<file path="src/rtl/poly_pkg.sv">
// rtl/poly_pkg.sv - shared types and helpers for the polynomial accumulator
package poly_pkg;

  localparam int DEFAULT_WIDTH = 16;

  typedef enum logic [1:0] {
    ACC_IDLE,
    ACC_ACCUM,
    ACC_DONE
  } acc_state_t;

  // Two's-complement add overflow: operands agree in sign, result does not.
  function automatic logic add_ovf(input logic a_sign, input logic b_sign, input logic r_sign);
    return (a_sign == b_sign) && (r_sign != a_sign);
  endfunction

endpackage

</file>
<file path="src/rtl/poly_acc_if.sv">
// rtl/poly_acc_if.sv - sample input, control and result handshake bundle
interface poly_acc_if #(
  parameter int WIDTH     = 16,
  parameter int ACC_WIDTH = 32,
  parameter int NW        = 8
);
  logic                        start;
  logic [NW-1:0]               n_samp;
  logic                        in_valid;
  logic signed [WIDTH-1:0]     in_data;
  logic                        busy;
  logic                        out_valid;
  logic                        out_ready;
  logic signed [ACC_WIDTH-1:0] out_sum;
  logic signed [WIDTH-1:0]     out_min;
  logic signed [WIDTH-1:0]     out_max;
  logic                        out_ovf;

  modport master (
    output start, n_samp, in_valid, in_data, out_ready,
    input  busy, out_valid, out_sum, out_min, out_max, out_ovf
  );

  modport slave (
    input  start, n_samp, in_valid, in_data, out_ready,
    output busy, out_valid, out_sum, out_min, out_max, out_ovf
  );
endinterface

</file>
<file path="src/rtl/signed_minmax.sv">
// rtl/signed_minmax.sv - registered running signed min/max with clear and zero load
module signed_minmax #(
  parameter int WIDTH = 16
) (
  input  logic                    clk,
  input  logic                    rst_n,
  input  logic                    clear,
  input  logic                    zero,
  input  logic                    en,
  input  logic signed [WIDTH-1:0] din,
  output logic signed [WIDTH-1:0] min_val,
  output logic signed [WIDTH-1:0] max_val
);

  localparam logic signed [WIDTH-1:0] POS_MAX = {1'b0, {(WIDTH-1){1'b1}}};
  localparam logic signed [WIDTH-1:0] NEG_MIN = {1'b1, {(WIDTH-1){1'b0}}};

  // Zero load wins over clear; clear seeds extremes so the first sample always replaces them.
  always_ff @(posedge clk or negedge rst_n) begin
    if (!rst_n) begin
      min_val <= '0;
      max_val <= '0;
    end else if (zero) begin
      min_val <= '0;
      max_val <= '0;
    end else if (clear) begin
      min_val <= POS_MAX;
      max_val <= NEG_MIN;
    end else if (en) begin
      if (din < min_val) min_val <= din;
      if (din > max_val) max_val <= din;
    end
  end

endmodule

</file>
<file path="src/rtl/poly_acc.sv">
// rtl/poly_acc.sv - windowed signed sum/min/max of a sample stream with result handshake
module poly_acc
  import poly_pkg::*;
#(
  parameter int WIDTH     = DEFAULT_WIDTH,
  parameter int ACC_WIDTH = 32,
  parameter int NW        = 8
) (
  input  logic        clk,
  input  logic        rst_n,
  poly_acc_if.slave   bus
);

  acc_state_t                  state_q, state_d;
  logic [NW-1:0]               n_q;
  logic [NW-1:0]               count_q;
  logic [NW-1:0]               count_inc;
  logic signed [ACC_WIDTH-1:0] sum_q;
  logic signed [ACC_WIDTH-1:0] in_ext;
  logic signed [ACC_WIDTH-1:0] sum_next;
  logic                        ovf_q;
  logic                        accept_start;
  logic                        take;
  logic                        last;
  logic                        mm_clear;
  logic                        mm_zero;

  assign accept_start = (state_q == ACC_IDLE) && bus.start;
  assign take         = (state_q == ACC_ACCUM) && bus.in_valid;
  assign count_inc    = count_q + 1'b1;
  assign last         = take && (count_inc == n_q);
  assign in_ext       = ACC_WIDTH'(bus.in_data);
  assign sum_next     = sum_q + in_ext;
  assign mm_zero      = accept_start && (bus.n_samp == '0);
  assign mm_clear     = accept_start;

  // State register.
  always_ff @(posedge clk or negedge rst_n) begin
    if (!rst_n) state_q <= ACC_IDLE;
    else        state_q <= state_d;
  end

  // Next-state logic; an empty window goes straight to DONE with zeroed results.
  always_comb begin
    state_d = state_q;
    case (state_q)
      ACC_IDLE: begin
        if (bus.start) state_d = (bus.n_samp == '0) ? ACC_DONE : ACC_ACCUM;
      end
      ACC_ACCUM: begin
        if (last) state_d = ACC_DONE;
      end
      ACC_DONE: begin
        if (bus.out_ready) state_d = ACC_IDLE;
      end
      default: state_d = ACC_IDLE;
    endcase
  end

  // Window length, sample counter, accumulator and sticky overflow.
  always_ff @(posedge clk or negedge rst_n) begin
    if (!rst_n) begin
      n_q     <= '0;
      count_q <= '0;
      sum_q   <= '0;
      ovf_q   <= 1'b0;
    end else if (accept_start) begin
      n_q     <= bus.n_samp;
      count_q <= '0;
      sum_q   <= '0;
      ovf_q   <= 1'b0;
    end else if (take) begin
      count_q <= count_inc;
      sum_q   <= sum_next;
      if (add_ovf(sum_q[ACC_WIDTH-1], in_ext[ACC_WIDTH-1], sum_next[ACC_WIDTH-1]))
        ovf_q <= 1'b1;
    end
  end

  signed_minmax #(.WIDTH(WIDTH)) u_minmax (
    .clk     (clk),
    .rst_n   (rst_n),
    .clear   (mm_clear),
    .zero    (mm_zero),
    .en      (take),
    .din     (bus.in_data),
    .min_val (bus.out_min),
    .max_val (bus.out_max)
  );

  assign bus.busy      = (state_q != ACC_IDLE);
  assign bus.out_valid = (state_q == ACC_DONE);
  assign bus.out_sum   = sum_q;
  assign bus.out_ovf   = ovf_q;

endmodule
</file>
<file path="src/flat_wrapper.sv">
// flat-port wrapper written by rule: the top's interface ports become plain ports
module poly_acc_flat import poly_pkg::*;
#(
  parameter int WIDTH     = DEFAULT_WIDTH,
  parameter int ACC_WIDTH = 32,
  parameter int NW        = 8
)
  (clk, rst_n, bus_start, bus_n_samp, bus_in_valid, bus_in_data, bus_out_ready, bus_busy, bus_out_valid, bus_out_sum, bus_out_min, bus_out_max, bus_out_ovf);
  poly_acc_if #(.WIDTH(WIDTH), .ACC_WIDTH(ACC_WIDTH), .NW(NW)) bus_i ();
  input  logic clk;
  input  logic rst_n;
  input wire logic [$bits(bus_i.start)-1:0] bus_start;
  input wire logic [$bits(bus_i.n_samp)-1:0] bus_n_samp;
  input wire logic [$bits(bus_i.in_valid)-1:0] bus_in_valid;
  input wire logic [$bits(bus_i.in_data)-1:0] bus_in_data;
  input wire logic [$bits(bus_i.out_ready)-1:0] bus_out_ready;
  output wire logic [$bits(bus_i.busy)-1:0] bus_busy;
  output wire logic [$bits(bus_i.out_valid)-1:0] bus_out_valid;
  output wire logic [$bits(bus_i.out_sum)-1:0] bus_out_sum;
  output wire logic [$bits(bus_i.out_min)-1:0] bus_out_min;
  output wire logic [$bits(bus_i.out_max)-1:0] bus_out_max;
  output wire logic [$bits(bus_i.out_ovf)-1:0] bus_out_ovf;
  assign bus_i.start = bus_start;
  assign bus_i.n_samp = bus_n_samp;
  assign bus_i.in_valid = bus_in_valid;
  assign bus_i.in_data = bus_in_data;
  assign bus_i.out_ready = bus_out_ready;
  assign bus_busy = bus_i.busy;
  assign bus_out_valid = bus_i.out_valid;
  assign bus_out_sum = bus_i.out_sum;
  assign bus_out_min = bus_i.out_min;
  assign bus_out_max = bus_i.out_max;
  assign bus_out_ovf = bus_i.out_ovf;
  poly_acc #(.WIDTH(WIDTH), .ACC_WIDTH(ACC_WIDTH), .NW(NW)) u_core (.clk(clk), .rst_n(rst_n), .bus(bus_i));
endmodule
</file>
<file path="config.mk">
export PLATFORM = ihp-sg13g2
export DESIGN_NAME = poly_acc_flat
export DESIGN_NICKNAME = d
export VERILOG_FILES = /design/src/rtl/poly_pkg.sv /design/src/rtl/poly_acc_if.sv /design/src/rtl/signed_minmax.sv /design/src/rtl/poly_acc.sv /design/src/flat_wrapper.sv
export SDC_FILE = /design/constraint.sdc
export NUM_CORES = 1
export LEC_CHECK = 0
export ABC_AREA = 1
export BUFFER_PORTS_ARGS = -buffer_cell sg13g2_buf_4
export CAP_MARGIN = 20
export CORE_MARGIN = 18
export CORE_UTILIZATION = 50
export CTS_CLUSTER_DIAMETER = 40
export DETAILED_ROUTE_END_ITERATION = 8
export PLACE_DENSITY_LB_ADDON = 0.3
export SLEW_MARGIN = 20
export SYNTH_ARGS = -nofsm -noshare
export SYNTH_HDL_FRONTEND = slang
export SYNTH_SLANG_ARGS = --single-unit
</file>
<file path="constraint.sdc">
create_clock -name clk -period 6.9 [get_ports clk]
set_clock_uncertainty 0.1 [all_clocks]
set_input_delay 0.345 -clock clk [delete_from_list [all_inputs] [get_ports clk]]
set_output_delay 0.345 -clock clk [all_outputs]
set_load 0.02 [all_outputs]
</file>
* Yosys cells after proc, flatten, opt, wreduce, memory -nomap -nowiden
Cells that the tools add are included.
** Storage, ports and cells
- Bits in registers :: 83
** Operators by class
- $lt $le $gt $ge :: 2
- Muxes and demuxes :: 20
- Add/sub/neg operators :: 2
- Equality and inequality tests :: 8
- Reduce and logical (&&, ||, !) cells :: 17
** Operators by type and width (number)
- 2-to-1 mux 16 bit :: 8
- 2-to-1 mux 32 bit :: 2
- adder 32 x 16 -> 32 bit :: 1
- greater-than comparator 16 bit :: 1
- less-than comparator 16 bit :: 1
- 2-to-1 mux 8 bit :: 2
- nonzero test 3 bit :: 3
- adder 8 x 1 -> 8 bit (second input constant) :: 1
- == test 8 bit :: 1
- logical NOT 8 bit :: 1
- 2-to-1 mux 2 bit :: 4
- case mux 2 bit (3 select lines) :: 1
- AND reduction 2 bit :: 3
- nonzero test 2 bit :: 3
- logical AND 1 bit :: 5
- != test 2 bit (second input constant) :: 2
- 2-to-1 mux 1 bit :: 3
- AND reduction 3 bit :: 1
- == test 2 x 1 -> 1 bit (second input constant) :: 1
- == test 2 bit (second input constant) :: 1
- logical NOT 2 bit :: 1
- != test 2 x 1 -> 1 bit (second input constant) :: 1
- == test 1 bit :: 1
- != test 1 bit :: 1

* Depth between registers and ports, before layout
Gate-level depths: netlist of the first run.
- Word-level depth :: 6
- Depth in mapped cells :: 29
- Mapped depth without buffers :: 29

* By module
A second synthesis of the first run with hierarchy kept.
** Second synthesis, totals
- Cell total of the unflattened synthesis :: 800
- Area total of the unflattened synthesis :: 10624.7 µm²
** Modules (own cells, without submodules)
- poly_acc :: cells an instance 496, sequential area each 2498.4 µm², instances 1, area each 6450.2 µm²
- signed_minmax :: cells an instance 304, sequential area each 1567.6 µm², instances 1, area each 4174.5 µm²

* Least setup slack after synthesis of the first run
Ideal clock, no wire load.
- Path type :: input-to-reg
- Start point :: input bus_in_data[0]
- End point :: register u_core.ovf_q, in the netlist u_core.bus.out_ovf
- Slack :: 4.576 ns
- Data arrival time :: 2.093 ns
- Setup time :: 0.131 ns
- Buffers on the path :: 0
- Stages :: 29
- Cell sequence :: nand2_2 > o21ai_1 > nand2_1 > nand2_2 > nand2_2 > nand2_2 > nand2_2 > nand2_2 > nand3_1 > nand2_2 > nand3_1 > nand2_2 > nand3_1 > nand2_2 > nand3_1 > nand2_1 > nand3_1 > nand2_2 > nand3_1 > nand2_2 > nand2_2 > nand2_2 > nand2_2 > nand2_2 > nand2_2 > nand2_2 > nand2_1 > nand2_1 > a21oi_1
** On the way
- Cells in the longest elaborated chain, start to end :: 5
** Ends and longest elaborated chain
- start: declaration :: line flat_wrapper.sv:15 : input wire logic [$bits(bus_i.in_data)-1:0] bus_in_data;
- adder 32 x 16 -> 32 bit :: line poly_acc.sv:33 : assign sum_next = sum_q + in_ext;
- != test 1 bit :: line poly_pkg.sv:14 : return (a_sign == b_sign) && (r_sign != a_sign);
- logical AND 1 bit :: line poly_pkg.sv:14
- nonzero test 2 bit (no source line)
- AND reduction 2 bit (no source line)
- end signal: assignment :: line poly_acc.sv:66 : ovf_q <= 1'b0;
- end signal: assignment :: line poly_acc.sv:71 : ovf_q <= 1'b0;
- end signal: assignment :: line poly_acc.sv:76 : ovf_q <= 1'b1;
- end: declaration :: line poly_acc.sv:21 : logic ovf_q;
Every way passes these cells.
A chain may end at the register's enable or synchronous reset.

* Final worst setup path of the first run
- Start point :: register u_core.sum_q[0], in the netlist u_core.bus.out_sum[0]
- End point :: register u_core.sum_q[30], in the netlist u_core.bus.out_sum[30]
** On the way
- Cells in the longest elaborated chain, start to end :: 3
** Ends and longest elaborated chain
- start: declaration :: line poly_acc.sv:18 : logic signed [ACC_WIDTH-1:0] sum_q;
- start signal: assignment :: line poly_acc.sv:74 : sum_q <= sum_next;
- adder 32 x 16 -> 32 bit :: line poly_acc.sv:33
- 2-to-1 mux 32 bit :: line poly_acc.sv:72 : end else if (take) begin
- 2-to-1 mux 32 bit :: line poly_acc.sv:67 : end else if (accept_start) begin
Every way passes these cells. The select of a mux whose other input is x is not followed.

==> flow_summary.json, run 1 <==
{
  "status": "complete, but fails checks",
  "violations": "fanout limit",
  "synth_cell_types": 26,
  "syn-num-nets": 792,
  "dieArea_mm2": 0.0312,
  "initial_utilization_pct": 51.9,
  "cts_inserted_buffers": 17,
  "criticalPathCategory": "reg -> reg",
  "hold_violations": 0,
  "tightest_slew_ns": 0.537,
  "worst_path_dominant_cell_family": "simple AND/OR/NAND/NOR gates",
  "synth_area_mm2": 0.00990,
  "grt_setup_unrepaired": "false",
  "antenna_cells": 0,
  "hp-class": "in -> reg",
  "critPathMaxStageDelay_ns": 0.21,
  "ys.warnings.count": 1,
  "ys_ff_latch": 83,
  "slew_viol_final": 0,
  "place_hpwl_mm": 17.3,
  "finalCriticalPeriod_ns": 2.54,
  "wl_metal3_mm": 9.38,
  "clock.fmax_mhz": 394,
  "hold_ws_ns": 0.126,
  "ys_top_cells_by_area": "dfrbpq_1 41%, o21ai_1 11%, nand2_1 8.9%",
  "grtUsageTotal_pct": 9.62,
  "gr-total-overflow": 0,
  "clock_path_buffers": 2,
  "first_pass_iters": 5,
  "crit_path_max_fanout": 4,
  "fin_setup_tns_ns": 0,
  "place.gp.congestion": 0.502,
  "setup_violations": 0,
  "cts_root_buf": "buf_8",
  "core_mm2": 0.0191,
  "drv_fanout": 1,
  "synth_top_area_share_pct": 41.1,
  "reg2reg_depth": 26,
  "critPathLaunchType": "register",
  "grt_pass1_vias": 5398,
  "p_leak_nw": 512,
  "rows": 36,
  "drt_iter0_markers": 307,
  "wl_metal2_mm": 11.4,
  "n_tap_cell": 0,
  "htreeDepth": 4,
  "cap_violations": 0,
  "cp_common_cell": "nand2_2",
  "worstSetupEndpointType": "register",
  "worst_slack_ns": 4.36,
  "grt_max_degree": 17,
  "clock_latency_ns": 0.30,
  "grt_first_pass_wirelength_mm": 34.7,
  "antenna_found_initial": 0,
  "synth.cells.most_frequent": "129 x inv_1, 123 x o21ai_1, 121 x nand2_1",
  "crit_buf_inv": 0,
  "via_per_inst": 6.01,
  "area_growth_syn_to_layout_pct": 23.1,
  "whs_path_depth": 2,
  "synth_top_area_cell": "dfrbpq_1",
  "holdBufCountCts": 0,
  "dr_wl_metal4_um": 893,
  "place_worst_setup_slack_ns": 4.22,
  "post-cts-setup-buffers": 0,
  "power_density_mw_per_mm2": 211,
  "cts_sinks": 83,
  "via_count": 5451,
  "die_h_um": 177,
  "required_ns": 6.96,
  "syn_inst": 763,
  "ant_nets": 0,
  "fin_crit_sh_pct": 36.8,
  "maxSlewHeadroom_pct": 78.6,
  "drc_errors": 0,
  "vdd_drop_max_uv": 4100,
  "yosysSeqAreaShare_pct": 41.1,
  "cts_resized": 0,
  "critical_path_arrival_ns": 2.59,
  "path_depth": 26,
  "cp_slowest_cell": "dfrbpq_1",
  "synthFlopType": "dfrbpq_1",
  "portBuffers": 95,
  "syn_area_per_cell_um2": 13.0,
  "drive_above_1_share_pct": 16.3,
  "synth_most_common_cell": "inv_1",
  "clk_pin_slew_ns": 0.03,
  "nNetsFinal": 925,
  "io_pins": 96,
  "detail_route.wirelength_mm": 21.7,
  "die_w_um": 177,
  "tritoncts": "built",
  "wire_per_inst_um": 24.0,
  "reg2reg_slack_ns": 4.36
}
[area by class of cell]
| cell class | instances | area, um^2 |
|---|---|---|
| clock inverters | 13 | 70.8 |
| flip-flops and latches | 83 | 4070 |
| fillers | 998 | 6890 |
| inverters | 132 | 728 |
| repair buffers | 136 | 1680 |
| multi-input cells | 526 | 4890 |
| clock buffers | 17 | 749 |
[cells in the final DEF, fill, tap and decap left out, types with 13 or more instances in the layout]
cell      count
buf_4        95
o21ai_1     123
xor2_1       25
nand3b_1     14
buf_16       16
nand2_1     121
dfrbpq_1     83
nand3_1      32
buf_1        41
a21oi_1      46
nand2_2      32
a22oi_1      13
inv_1       142
nor2_1       60
[through the flow]
stage / power, mW / utilization (%) / area, um^2 / instances
6_report: 2.58 / 63.9 / 12200 / 907
5_1_grt: 2.73 / 63.9 / 12200 / 907
4_1_cts: 2.59 / 63.9 / 12200 / 907
3_5_place_dp: 2.06 / 59.6 / 11400 / 877
3_3_place_gp: 2.04 / 59.6 / 11400 / 877
2_1_floorplan: 1.67 / - / 9900 / 763
[path summary, 6_finish.rpt]
kind                                                        start                                  to
worst min-delay path                                    bus_start   u_core.bus.out_sum[0]$_DFFE_PN0P_
worst max-delay path            u_core.bus.out_sum[0]$_DFFE_PN0P_  u_core.bus.out_sum[30]$_DFFE_PN0P_
max in group asynchronous                                   rst_n  u_core.bus.out_sum[24]$_DFFE_PN0P_
min in group asynchronous                                   rst_n  u_core.bus.out_sum[10]$_DFFE_PN0P_
worst min register to register      u_core.count_q[2]$_DFFE_PN0P_       u_core.count_q[2]$_DFFE_PN0P_
worst max register to register  u_core.bus.out_sum[0]$_DFFE_PN0P_  u_core.bus.out_sum[30]$_DFFE_PN0P_
[per-layer routing]
layer   share of wire [%]  global-route usage (%)
Metal5              0.023                       0
Metal4                4.1                   0.247
Metal2                 53                    24.7
Metal3                 43                    14.7
[kinds of logic after synthesis]
kind of cell	share of synthesized area, %
buffers and inverters	9.46
AND/OR/NAND/NOR	25.0
multiplexers	2.20
AO/OA/AOI/OAI	17.7
flip-flops	41.1
XOR/XNOR	4.55
[where the power goes]
part           switching, mW  internal, mW
registers              0.122         0.938
clock network          0.163         0.352
logic                  0.583         0.417
total                  0.867          1.71
[state kept, by name (all words and copies together) (netlist names)]
| register | cells |
|---|---|
| u_core.n_q | 8 |
| u_core.count_q | 8 |
| u_core.u_minmax.max_val | 16 |
| u_core.u_minmax.min_val | 16 |
| u_core.state_q | 2 |
| u_core.bus.out_ovf | 1 |
| u_core.bus.out_sum | 32 |
No activity file was read; power rests on OpenSTA's default activity.
==> run 2, diff against run 1 <==
==> constraint.sdc (replaced) <==
create_clock -name clk -period 2.65 [get_ports clk]
set_clock_uncertainty 0.1 [all_clocks]
set_input_delay 0.1325 -clock clk [delete_from_list [all_inputs] [get_ports clk]]
set_output_delay 0.1325 -clock clk [all_outputs]
set_load 0.02 [all_outputs]
==> flow_summary.json, run 2 (synthesized netlist as in run 1, its figures left out) <==
{
  "cap_violations": 0,
  "critPathMaxStageDelay_ns": 0.20,
  "grt_first_pass_wirelength_mm": 34.8,
  "area_growth_syn_to_layout_pct": 26.7,
  "largest_reg_flops": 32,
  "cts_sinks": 83,
  "finalCriticalPeriod_ns": 2.50,
  "antenna_found_initial": 0,
  "drive_above_1_share_pct": 16.6,
  "htreeDepth": 4,
  "detail_route.wirelength_mm": 21.8,
  "tritoncts": "built",
  "wire_per_inst_um": 23.3,
  "violations": "fanout limit",
  "io_pins": 96,
  "setup_violations": 0,
  "criticalPathCategory": "reg -> reg",
  "clk_pin_slew_ns": 0.03,
  "cp_slowest_cell": "dfrbpq_2",
  "drc_errors": 0,
  "tightest_slew_ns": 0.430,
  "drv_fanout": 1,
  "fin_crit_sh_pct": 94.3,
  "hold_violations": 0,
  "dpl_cell_area_mm2": 0.0114,
  "grt_max_degree": 17,
  "n_tap_cell": 0,
  "fin_setup_tns_ns": 0,
  "grtUsageTotal_pct": 9.60,
  "die_w_um": 177,
  "required_ns": 2.73,
  "crit_path_max_fanout": 4,
  "via_count": 5584,
  "clock_path_buffers": 2,
  "core_mm2": 0.0191,
  "stdcell_area_mm2": 0.0125,
  "layout_commonest_cell": "inv_1",
  "critical_path_arrival_ns": 2.58,
  "critPathLaunchType": "register",
  "worstSetupEndpointType": "register",
  "via_per_inst": 5.97,
  "maxSlewHeadroom_pct": 82.9,
  "place.gp.congestion": 0.501,
  "clock_latency_ns": 0.30,
  "antenna_cells": 0,
  "wl_metal3_mm": 9.48,
  "p_total_mw": 6.76,
  "cts_inserted_buffers": 17,
  "wl_metal2_mm": 11.5,
  "nFillCells": 955,
  "die_h_um": 177,
  "power_density_mw_per_mm2": 539,
  "final_cell_mix": "142 x inv_1, 123 x o21ai_1, 120 x nand2_1",
  "dieArea_mm2": 0.0312,
  "status": "complete, but fails checks",
  "vdd_drop_max_uv": 6310,
  "hp-class": "in -> reg",
  "first_pass_iters": 4,
  "grt_setup_unrepaired": "true",
  "grt_pass1_vias": 5469,
  "drt_iter0_markers": 422,
  "rows": 36,
  "cp_common_cell": "nand2_2",
  "portBuffers": 95,
  "gr-total-overflow": 0,
  "cts_root_buf": "buf_8",
  "dr_wl_metal4_um": 867,
  "clock.fmax_mhz": 400,
  "initial_utilization_pct": 51.9,
  "slew_viol_final": 0,
  "place_hpwl_mm": 17.4,
  "ant_nets": 0,
  "p_leak_nw": 502,
  "nNetsFinal": 954
}
## run 2: worst max-delay path, delay by kind of cell, from the launching register on
family | cells | cell delay, ns
and+or+nand+nor | 24 | 1.78
DFF | 1 | 0.20
AOI/OAI and AO/OA | 2 | 0.16
buffers and inverters | 1 | 0.12
## run 2: final cells by class
class / count / area (um^2) / area share, %
Multi-Input combinational cell: 526 / 4910 / 39.2
Sequential cell: 83 / 4070 / 32.5
Timing Repair Buffer: 165 / 2010 / 16.0
Clock buffer: 17 / 749 / 5.98
Inverter: 132 / 728 / 5.80
Clock inverter: 13 / 70.8 / 0.565
## run 2: power breakdown
group,switching (mW),internal (mW)
Combinational,1.53,1.14
Sequential,0.311,2.44
Clock,0.421,0.918
Total,2.26,4.50
## run 2: path summary, 6_finish.rpt
check,startpoint,endpoint,slack [ns],cells past startpoint
min,bus_in_data[6],u_core.u_minmax.max_val[6]$_DFFE_PN0P_,0.05,5
min reg2reg,u_core.count_q[2]$_DFFE_PN0P_,u_core.count_q[2]$_DFFE_PN0P_,0.20,2
min in group asynchronous,rst_n,u_core.bus.out_sum[13]$_DFFE_PN0P_,0.33,2
max,u_core.bus.out_sum[0]$_DFFE_PN0P_,u_core.bus.out_sum[30]$_DFFE_PN0P_,0.15,27
max in group asynchronous,rst_n,u_core.bus.out_sum[19]$_DFFE_PN0P_,1.40,5
max reg2reg,u_core.bus.out_sum[0]$_DFFE_PN0P_,u_core.bus.out_sum[30]$_DFFE_PN0P_,0.15,27
## run 2: stage by stage
step / std cells / hold slack (ns) / utilization (%) / setup WS, ns
2_1_floorplan: 763 / 0.114 / - / 0.401
3_3_place_gp: 883 / 0.179 / 59.8 / 0.239
3_5_place_dp: 883 / 0.185 / 59.8 / 0.124
4_1_cts: 925 / 0.00914 / 65.1 / 0.115
5_1_grt: 936 / 0.0437 / 65.7 / -0.0769
6_report: 936 / 0.0478 / 65.7 / 0.152
## run 2: timing repair
action | in CTS | in global routing
setup buffers | 0 | 10
resized for setup | 0 | 6
hold buffers | 12 | 1
hold endpoints to repair | 14 | 1
endpoints found under the setup margin | 0 | 6
## run 2: metal layers
metal | track usage [%] | vias up | part of all wire [%]
Metal5 | 0 | - | 0
Metal4 | 0.0726 | 0 | 4.0
Metal3 | 14.8 | 165 | 43
Metal2 | 24.6 | 2554 | 53
Metal1 | - | 2865 | -
